==> src/rtl/gpu_cmd_scheduler.sv <==
// Command scheduler: buffers host opcode/parameter words in a small FIFO and
// issues them to the decoder as one-cycle command pulses. Draw opcodes stall
// further issue until the rasterizer reports finished, guarded by a watchdog.
module gpu_cmd_scheduler #(
  parameter int unsigned FIFO_DEPTH     = 4,
  parameter int unsigned TIMEOUT_CYCLES = 1024
) (
  input  logic                          clk,
  input  logic                          n_rst,
  input  logic                          cmd_valid_i,
  input  logic [3:0]                    cmd_opcode_i,
  input  logic [24:0]                   cmd_params_i,
  output logic                          cmd_ready_o,
  input  logic                          finished_i,
  input  logic                          abort_i,
  output logic [3:0]                    opcode_o,
  output logic [24:0]                   parameters_o,
  output logic                          command_o,
  output logic                          busy_o,
  output logic                          timeout_o,
  output logic [$clog2(FIFO_DEPTH):0]   fifo_count_o
);

  localparam int unsigned AW = $clog2(FIFO_DEPTH);
  localparam int unsigned CW = $clog2(TIMEOUT_CYCLES);

  localparam logic [AW:0]   FullCount = (AW + 1)'(FIFO_DEPTH);
  localparam logic [AW:0]   CountOne  = (AW + 1)'(1);
  localparam logic [AW-1:0] PtrOne    = AW'(1);
  localparam logic [CW-1:0] WdLast    = CW'(TIMEOUT_CYCLES - 1);
  localparam logic [CW-1:0] WdOne     = CW'(1);

  typedef enum logic [0:0] {StIdle, StWaitDone} state_e;

  state_e          state_q, state_d;
  logic [CW-1:0]   wd_cnt_q, wd_cnt_d;
  logic            timeout_set;

  logic [28:0]     mem_q [FIFO_DEPTH];
  logic [AW-1:0]   wr_ptr_q, rd_ptr_q;
  logic [AW:0]     count_q;
  logic [28:0]     head;
  logic            head_is_draw;
  logic            push, pop;

  logic            command_q;
  logic            timeout_q;
  logic [3:0]      opcode_q;
  logic [24:0]     params_q;

  assign head         = mem_q[rd_ptr_q];
  // Draw opcodes occupy 4'b0100..4'b0111.
  assign head_is_draw = (head[28:27] == 2'b01);

  // State register and watchdog counter; abort drops any pending draw wait.
  always_ff @(posedge clk) begin
    if (!n_rst || abort_i) begin
      state_q  <= StIdle;
      wd_cnt_q <= '0;
    end else begin
      state_q  <= state_d;
      wd_cnt_q <= wd_cnt_d;
    end
  end

  // Next-state: enter the draw wait on a draw pop, leave on finished or timeout.
  always_comb begin
    state_d     = state_q;
    wd_cnt_d    = wd_cnt_q;
    timeout_set = 1'b0;
    case (state_q)
      StIdle: begin
        if ((count_q != '0) && head_is_draw) begin
          state_d  = StWaitDone;
          wd_cnt_d = '0;
        end
      end
      StWaitDone: begin
        // finished_i takes precedence over an expiring watchdog.
        if (finished_i) begin
          state_d = StIdle;
        end else if (wd_cnt_q == WdLast) begin
          timeout_set = 1'b1;
          state_d     = StIdle;
        end else begin
          wd_cnt_d = wd_cnt_q + WdOne;
        end
      end
      default: state_d = StIdle;
    endcase
  end

  // Handshake and status outputs; readiness looks only at the registered count.
  always_comb begin
    cmd_ready_o = n_rst && (count_q != FullCount);
    push        = cmd_valid_i && cmd_ready_o && !abort_i;
    pop         = (state_q == StIdle) && (count_q != '0);
    busy_o      = (count_q != '0) || (state_q == StWaitDone);
  end

  // FIFO pointers, occupancy and registered issue outputs.
  always_ff @(posedge clk) begin
    if (!n_rst) begin
      wr_ptr_q  <= '0;
      rd_ptr_q  <= '0;
      count_q   <= '0;
      command_q <= 1'b0;
      timeout_q <= 1'b0;
      opcode_q  <= '0;
      params_q  <= '0;
    end else if (abort_i) begin
      // Abort flushes the queue but leaves the last issued word visible.
      wr_ptr_q  <= '0;
      rd_ptr_q  <= '0;
      count_q   <= '0;
      command_q <= 1'b0;
      timeout_q <= 1'b0;
    end else begin
      if (push) wr_ptr_q <= wr_ptr_q + PtrOne;
      if (pop)  rd_ptr_q <= rd_ptr_q + PtrOne;
      case ({push, pop})
        2'b10:   count_q <= count_q + CountOne;
        2'b01:   count_q <= count_q - CountOne;
        default: count_q <= count_q;
      endcase
      command_q <= pop;
      if (pop) begin
        opcode_q <= head[28:25];
        params_q <= head[24:0];
      end
      if (timeout_set) timeout_q <= 1'b1;
    end
  end

  // Storage array; no reset needed since occupancy gates every read.
  always_ff @(posedge clk) begin
    if (push) mem_q[wr_ptr_q] <= {cmd_opcode_i, cmd_params_i};
  end

  assign command_o    = command_q;
  assign timeout_o    = timeout_q;
  assign opcode_o     = opcode_q;
  assign parameters_o = params_q;
  assign fifo_count_o = count_q;

endmodule
==> config.mk <==
export PLATFORM = asap7
export DESIGN_NAME = gpu_cmd_scheduler
export DESIGN_NICKNAME = d
export VERILOG_FILES = /design/src/rtl/gpu_cmd_scheduler.sv
export SDC_FILE = /design/constraint.sdc
export NUM_CORES = 1
export LEC_CHECK = 0
export ABC_AREA = 1
export BUFFER_PORTS_ARGS = -buffer_cell BUFx2_ASAP7_75t_R
export CORE_MARGIN = 2
export CORE_UTILIZATION = 40
export CORNER = TC
export CTS_CLUSTER_DIAMETER = 8
export CTS_CLUSTER_SIZE = 12
export DETAILED_ROUTE_END_ITERATION = 10
export SLEW_MARGIN = 20
export SYNTH_ARGS = -nofsm -noshare
export SYNTH_HDL_FRONTEND = slang
export SYNTH_SLANG_ARGS = --single-unit
==> constraint.sdc <==
# times in ps, capacitances in fF
create_clock -name clk -period 289 [get_ports clk]
set_input_delay 14.45 -clock clk [delete_from_list [all_inputs] [get_ports clk]]
set_output_delay 14.45 -clock clk [all_outputs]
set_load 1 [all_outputs]
==> reports/summary.txt, run 1 <==
outcome - finished, final reports clean
Vias - 7425
area leader, netlist - DFFHQNx1
Period Utilization, post-route - 96.7%
CP arrival - 358 ps
M4 usage - 1.67%
Setup violations, final - 0
VDD IR-drop max - 5.95 mV
Max Cap Viol - 0
clock slew at reported path FFs - 19 ps
Clk Latency, worst-skew pair - 85 ps
DR vias/cell - 6.45
Syn Nets - 877
total wire length - 2100 um
Post-synth top flop - DFFHQNx1
Crit Path Category - reg -> reg
most frequent cell after synthesis - DFFHQNx1
M2 Use GR - 14.7%
r2r startpoint - fifo_count_o[0]
clock skew - 6.06 ps
clock tree from TritonCTS - done
Area Overhead vs Synth - 21.8%
Hold Path Class - in -> reg
fin. max-slew vios - 0
Critical Path Fanout Max - 29
Fmax - 3580 MHz
nets - 1052
total grt overflow - 0
clk buf depth - 2
first-pass GRT wire length - 3340 um
R2R Path End - mem_q[1][13]
total power - 1.73 mW
Final ANT Viol Nets - 0
Async SR Flop Fraction - 0%
gpl congestion - 0.523
standard-cell rows - 60
die width - 20.5 um
gr busiest metal - M2
placed insts - 1009
Crit. Startpoint - fifo_count_o[0]
critical path required time - 368 ps
Core ar. - 266 um^2
P_leak - 124 nW
Post-synth top cells - DFFHQNx1, NOR2x1, AO21x1
share of layout cells above drive strength 1 - 32.0%
largest net degree at the start of global routing - 59
Initial Utilization - 41.0%
number of buffers added on ports - 69
Post-Syn Area - 109 um^2
TritonRoute pass-1 iters - 2
GRT Overall Usage - 6.05%
Mean Syn Cell Area - 0.129 um^2
residual DRC count - 0
initial DRC count - 153
Die Span Y - 20.5 um
PD cells - 13100 nW/um^2
root buf cell - BUFx4
nature of the critical path startpoint - flop
post-DP HPWL - 1340 um
post-synth top area share - 44.7%
Worst Setup EP - mem_q[1][13]
total die area - 420 um^2
IO Count - 70
cell count after synthesis - 843
Setup crit end kind - flop
final hold vios - 0
final std cells w/o fill - 1151
Yosys warnings - 1
CTS H-tree depth - 4
number of global-route vias before repair - 6922
GRT M3 Usage - 11.4%
register area share after synthesis - 44.7%
Post-Route Utilization - 49.9%
synth unique cells - 23
setup slack, reg-to-reg - 9 ps
minimum clock period - 280 ps
Least-Margin Pin Slew - 140 ps
CTS buffer count - 17
DR WL/cell - 1.82 um
top post-synthesis cells by area - DFFHQNx1, NOR2x1, AO21x1
CTS sink count - 167
R2R depth - 8
post-synthesis register bit count - 167
slew margin rel. - 56.3%
number of diodes - 0
==> critical path, stage by stage, from the launching register on <==
cell      delay, ps
DFFHQNx1         69
NAND2x2          29
NOR2x2           19
NOR2x2           20
AND3x4           36
BUFx24           31
NOR2x1           15
AO21x1           23
BUFx2            19
==> cell families (layout without fill, tap and decap cells) <==
group | count (synthesis) | count (layout) | synth area share (%)
XOR/XNOR | 3 | 3 | 0.442
buffers and inverters | 120 | 308 | 6.44
flip-flops | 167 | 167 | 44.7
AO/OA/AOI/OAI | 279 | 279 | 26.0
AND/OR/NAND/NOR | 274 | 274 | 22.4
==> repair_timing <==
item,in CTS,in global routing
endpoints found under the hold margin,126,0
setup endpoints to repair,0,71
hold buffers,106,0
resized for setup,0,7
setup buffers,0,3
==> stage by stage <==
stage	hold slack (ps)	worst slack, ps	setup TNS [ps]	area (um^2)
4_1_cts	1.72	4.02	0	132
3_3_place_gp	44.7	12.5	0	117
5_1_grt	1.18	-0.419	-0.936	133
3_5_place_dp	44.8	9.68	0	117
2_1_floorplan	20.9	-7.76	-63.6	109
6_report	5.53	9.45	0	133
==> metal layers <==
layer | vias to the layer above | wire length (um)
M7 | - | 0
M6 | 0 | 0
M5 | 0 | 63
M4 | 53 | 130
M3 | 242 | 960
M2 | 4012 | 944
M1 | 3118 | -
==> where the power goes <==
part / switching, mW / internal, mW / leakage (nW)
logic: 0.116 / 0.150 / 78.9
registers: 0.0443 / 0.776 / 36.7
clock network: 0.306 / 0.343 / 8.38
==> cell type report <==
class | count | area [um^2]
fill | 1413 | 133
multi-input combinational | 556 | 53.5
sequential | 167 | 48.7
timing repair buffer | 211 | 17.3
clock buffer | 19 | 4.24
tap | 120 | 3.50
inverter | 65 | 2.90
clock inverter | 13 | 2.49
==> placed cells by master (no fill, tap or decap), drive strengths merged <==
| master | instances |
|---|---|
| NOR2 | 149 |
| BUF | 230 |
| AOI211 | 2 |
| AND3 | 8 |
| NOR3 | 1 |
| AOI21 | 48 |
| AO21 | 118 |
| OAI21 | 20 |
| OA21 | 63 |
| INV | 73 |
| NAND3 | 1 |
| OR3 | 2 |
| CKINVDC | 5 |
| OAI22 | 1 |
| OR2 | 1 |
| AO32 | 27 |
| NAND2 | 106 |
| DFFHQN | 167 |
| AND2 | 6 |
| XOR2 | 3 |
==> worst min path at each step <==
stage	cells past startpoint	to	slack (ps)	start
2_1_floorplan	2	opcode_o[2]	21	n_rst
3_3_place_gp	2	mem_q[0][4]	45	cmd_params_i[4]
3_5_place_dp	2	mem_q[3][23]	45	cmd_params_i[23]
4_1_cts	5	mem_q[3][23]	2	cmd_params_i[23]
5_1_grt	5	mem_q[1][23]	1	cmd_params_i[23]
6_report	5	mem_q[3][23]	6	cmd_params_i[23]
==> flip-flops by register name (all words and copies together) (netlist names), named ones only <==
register	flops
wr_ptr_q	2
wd_cnt_q	10
parameters_o	25
opcode_o	4
command_o	1
state_q	1
mem_q	116
rd_ptr_q	2
fifo_count_o	3
timeout_o	1
Power figures use the tool's default switching activity.
==> inputs of run 2 (changes only) <==
==> constraint.sdc (replaced) <==
# times in ps, capacitances in fF
create_clock -name clk -period 323 [get_ports clk]
set_input_delay 16.15 -clock clk [delete_from_list [all_inputs] [get_ports clk]]
set_output_delay 16.15 -clock clk [all_outputs]
set_load 1 [all_outputs]
==> run 2 against run 1 <==
  * Power shrank 6.0%
  * Fmax shrank 9.1%
  * Clock skew shrank 0.49 ps
  * First-iteration DRC count shrank 27%
  * Global-route usage is essentially flat
  * Clock power grew 1%
  * Wire length shrank 0.95%
  * Largest cell class unchanged
  * Largest power group unchanged
==> reports/summary.txt, run 2 (synthesis results as in run 1) <==
Final ANT Viol Nets - 0
Max Cap Viol - 0
Vias - 7395
Seq pwr share - 45.0%
PD cells - 12300 nW/um^2
M3 wire length - 964 um
residual DRC count - 0
Sw Ratio - 24.2%
Core ar. - 266 um^2
clock skew - 5.57 ps
Least-Margin Pin Slew - 133 ps
setup TNS - 0 ps
nets - 1063
root buf cell - BUFx4
Hold Path Class - in -> reg
VDD IR-drop max - 4.65 mV
Hold Path Stages - 6
Comb pwr share - 14.7%
largest reg by FF count - mem_q
clk buf depth - 2
Pint - 1.24 mW
largest net degree at the start of global routing - 45
R2R depth - 9
commonest non-fill, non-tap cell in the layout - BUFx2
first-pass GRT wire length - 3330 um
CP arrival - 386 ps
Critical Path Fanout Max - 44
nature of the critical path startpoint - flop
number of buffers added on ports - 69
Crit Path Category - reg -> reg
outcome - finished, final reports clean
DR vias/cell - 6.36
Setup crit end kind - flop
number of global-route vias before repair - 6968
total die area - 420 um^2
slew margin rel. - 58.5%
max reg flops - 116
Period Utilization, post-route - 95.3%
Filler cells - 1434
Die Span Y - 20.5 um
PnR worst setup slack - 15.3 ps
DR WL/cell - 1.79 um
IO Count - 70
WL M4 - 134 um
fin. max-slew vios - 0
minimum clock period - 308 ps
RSZ-0062 raised after global routing - no
clock share of power - 40.3%
GRT Overall Usage - 6.08%
CTS H-tree depth - 4
post-DP HPWL - 1330 um
Setup WS pre-CTS - 26.4 ps
gpl congestion - 0.522
critical path required time - 402 ps
die width - 20.5 um
total wire length - 2080 um
Initial Utilization - 41.0%
commonest non-fill, non-tap cells in the layout - BUFx2, DFFHQNx1, NOR2x1
Fmax - 3250 MHz
CTS sink count - 167
clock tree from TritonCTS - done
CTS buffer count - 17
initial DRC count - 112
sw power - 0.394 mW
final hold vios - 0
clock slew at reported path FFs - 18 ps
Post-Route Utilization - 49.7%
M2 WL - 930 um
TritonRoute pass-1 iters - 4
standard-cell rows - 60
total grt overflow - 0
number of diodes - 0
Clk Latency, worst-skew pair - 85 ps
P_leak - 123 nW
setup slack, reg-to-reg - 15 ps
Area Overhead vs Synth - 21.2%
Setup violations, final - 0
share of layout cells above drive strength 1 - 32.4%
[run 2: cell types whose count changed in the layout (fill, tap and decap cells not counted), sizes merged]
cell | before | now
BUF | 230 | 247
CKINVDC | 5 | 0
INV | 73 | 72
[run 2: layout make-up]
type / instances / area (um^2) / area share, %
Clock buffer: 25 / 5.99 / 4.54
Clock inverter: 7 / 0.700 / 0.530
Inverter: 65 / 2.90 / 2.20
Multi-Input combinational cell: 556 / 53.3 / 40.4
Sequential cell: 167 / 48.7 / 36.9
Tap cell: 120 / 3.50 / 2.65
Timing Repair Buffer: 222 / 16.9 / 12.8
[run 2: power by group through the flow]
stage / Clock (mW) / Sequential (mW) / Combinational (mW)
after detailed placement: 0 / 0.755 / 0.208
after global placement: 0 / 0.756 / 0.207
final: 0.657 / 0.735 / 0.239
after global routing: 0.684 / 0.737 / 0.253
after CTS: 0.665 / 0.735 / 0.238
after floorplan: 0 / 0.751 / 0.170
[run 2: path summary, 6_finish.rpt]
check / start / end
setup / recovery: fifo_count_o[1] / mem_q[2][19]
hold / removal: n_rst / opcode_o[2]
setup reg to reg: fifo_count_o[1] / mem_q[2][19]
hold reg to reg: wd_cnt_q[9] / wd_cnt_q[9]
[run 2: per-stage QoR]
stage | power, mW | cells | instance area, um^2 | hold slack [ps]
after floorplan | 0.921 | 843 | 109 | 22.6
after detailed placement | 0.963 | 1002 | 116 | 46.1
after global routing | 1.67 | 1162 | 132 | 2.93
final | 1.63 | 1162 | 132 | 7.27
after global placement | 0.963 | 1002 | 116 | 45.7
after CTS | 1.64 | 1156 | 131 | 3.10
[run 2: what timing repair did]
action | CTS | global route
resized for setup | 0 | 2
hold endpoints to repair | 128 | 0
setup endpoints to repair | 0 | 35
hold buffers | 122 | 0
setup buffers | 0 | 6
[run 2: critical path, cell delays in order, from the launching register on]
cell and delay [ps]:
DFFHQNx1 65, NAND2x2 25, NOR2x1 23, NOR2x2 25, NAND2x2 17, NOR2x1 18
BUFx10 32, NOR2x1 21, AO21x1 25, BUFx2 19
[run 2: metal layers]
metal  share of wire [%]  track usage (%)
M2                    45             14.6
M3                    46             11.8
M4                   6.4             1.89
M5                   2.4             1.38
M6                     0                0
M7                     0                0
==> inputs of run 3 (changes only) <==
--- a/config.mk
+++ b/config.mk
@@ -8,11 +8,12 @@
 export ABC_AREA = 1
 export BUFFER_PORTS_ARGS = -buffer_cell BUFx2_ASAP7_75t_R
 export CORE_MARGIN = 2
-export CORE_UTILIZATION = 40
+export CORE_UTILIZATION = 49
 export CORNER = TC
 export CTS_CLUSTER_DIAMETER = 8
 export CTS_CLUSTER_SIZE = 12
 export DETAILED_ROUTE_END_ITERATION = 10
+export PLACE_DENSITY = 0.69
 export SLEW_MARGIN = 20
 export SYNTH_ARGS = -nofsm -noshare
 export SYNTH_HDL_FRONTEND = slang
==> run 3 against run 2 <==
  * Design area fell by 1.5%
  * Clock power down 17%
  * Via count grew 0.91%
  * Cell count decreased by 1.5%
  * Clock skew is 0.39 ps higher
  * Sequential cell count stayed put
  * Critical path type unchanged
  * Largest power group unchanged
==> reports/summary.txt, run 3 (synthesis results as in run 1) <==
initial DRC count - 129
Fmax - 3230 MHz
Period Utilization, post-route - 95.8%
IO Count - 70
Initial Utilization - 50.3%
largest net degree at the start of global routing - 59
P_leak - 120 nW
final hold vios - 0
number of diodes - 0
DR vias/cell - 6.52
root buf cell - BUFx4
gpl congestion - 0.540
largest reg by FF count - mem_q
Final ANT Viol Nets - 0
CTS sink count - 167
PD cells - 11700 nW/um^2
total grt overflow - 0
setup TNS - 0 ps
CTS H-tree depth - 4
clock share of power - 36.0%
fin. max-slew vios - 0
Clk Latency, worst-skew pair - 84 ps
clk buf depth - 2
total die area - 358 um^2
slew margin rel. - 65.4%
post-DP HPWL - 1300 um
clock slew at reported path FFs - 18 ps
first-pass GRT wire length - 3330 um
nets - 1058
number of buffers added on ports - 69
clock tree from TritonCTS - done
TritonRoute pass-1 iters - 2
Setup crit end kind - flop
Least-Margin Pin Slew - 111 ps
outcome - finished, final reports clean
Die Span Y - 18.9 um
Setup violations, final - 0
number of global-route vias before repair - 6962
DR WL/cell - 1.77 um
VDD IR-drop max - 5.16 mV
CP arrival - 381 ps
Setup WS pre-CTS - 23.3 ps
clock skew - 5.96 ps
standard-cell rows - 54
Comb pwr share - 15.6%
sw power - 0.381 mW
Critical Path Fanout Max - 58
total wire length - 2030 um
residual DRC count - 0
critical path required time - 394 ps
Seq pwr share - 48.4%
commonest non-fill, non-tap cell in the layout - BUFx2
Sw Ratio - 25.1%
Area Overhead vs Synth - 19.4%
Pint - 1.14 mW
Hold Path Class - in -> reg
total power - 1.52 mW
nature of the critical path startpoint - flop
CTS buffer count - 17
Crit Path Category - reg -> reg
Max Cap Viol - 0
die width - 18.9 um
minimum clock period - 309 ps
Vias - 7462
Core ar. - 217 um^2
share of layout cells above drive strength 1 - 32.0%
max reg flops - 116
GRT Overall Usage - 6.91%
commonest non-fill, non-tap cells in the layout - BUFx2, DFFHQNx1, NOR2x1
PnR worst setup slack - 13.6 ps
[run 3: changes by cell type in the layout (fill, tap and decap cells not counted), sizes merged]
cell  before  now
BUF      247  242
[run 3: worst paths after layout]
check / startpoint / endpoint / depth (start not counted) / slack (ps)
worst max-delay path: fifo_count_o[1] / mem_q[2][11] / 9 / 14
worst max register to register: fifo_count_o[1] / mem_q[2][11] / 9 / 14
worst min register to register: wd_cnt_q[9] / wd_cnt_q[9] / 1 / 55
worst min-delay path: n_rst / opcode_o[2] / 6 / 6
[run 3: power by group through the flow]
stage          sequential, mW  combinational (mW)  clock, mW
2_1_floorplan           0.751               0.170          0
3_3_place_gp            0.756               0.207          0
3_5_place_dp            0.755               0.208          0
4_1_cts                 0.736               0.239      0.551
5_1_grt                 0.737               0.252      0.572
6_report                0.735               0.238      0.547
[run 3: per-stage QoR]
step	hold slack (ps)	instance area, um^2	cells	utilization [%]
final	6.05	130	1145	60.1
after global routing	2.29	130	1145	60.1
after CTS	4.28	130	1144	60.0
after detailed placement	44.9	116	989	53.4
after global placement	45.8	116	989	53.4
after floorplan	22.6	109	843	-
[run 3: layer usage]
metal  global-route usage [%]  vias to the layer above  wire, um
M5                       1.37                        0        40
M7                          0                        -         0
M2                       16.5                     3998       879
M6                          0                        0         0
M1                          -                     3130         -
M4                       2.35                       43       153
M3                       13.4                      291       954
[run 3: final cells by class]
class,count,area [um^2]
clock inverters,7,0.642
repair buffers,217,16.7
fillers,1152,86.4
multi-input cells,556,53.3
clock buffers,25,4.75
well taps,108,3.15
flip-flops and latches,167,48.7
inverters,65,2.90
[run 3: timing repair]
action	4_1_cts	5_1_grt
hold buffers	123	0
resized for setup	0	3
endpoints found under the setup margin	0	17
endpoints found under the hold margin	131	0
setup buffers	0	1
[run 3: worst max-delay path, stage by stage, from the launching register on]
cell      delay [ps]
DFFHQNx1          67
NAND2x2           21
NOR2x1            24
NOR2x2            27
NAND2x1           28
NOR2x1            18
BUFx12            43
NOR2x1            18
AO21x1            19
BUFx2             18
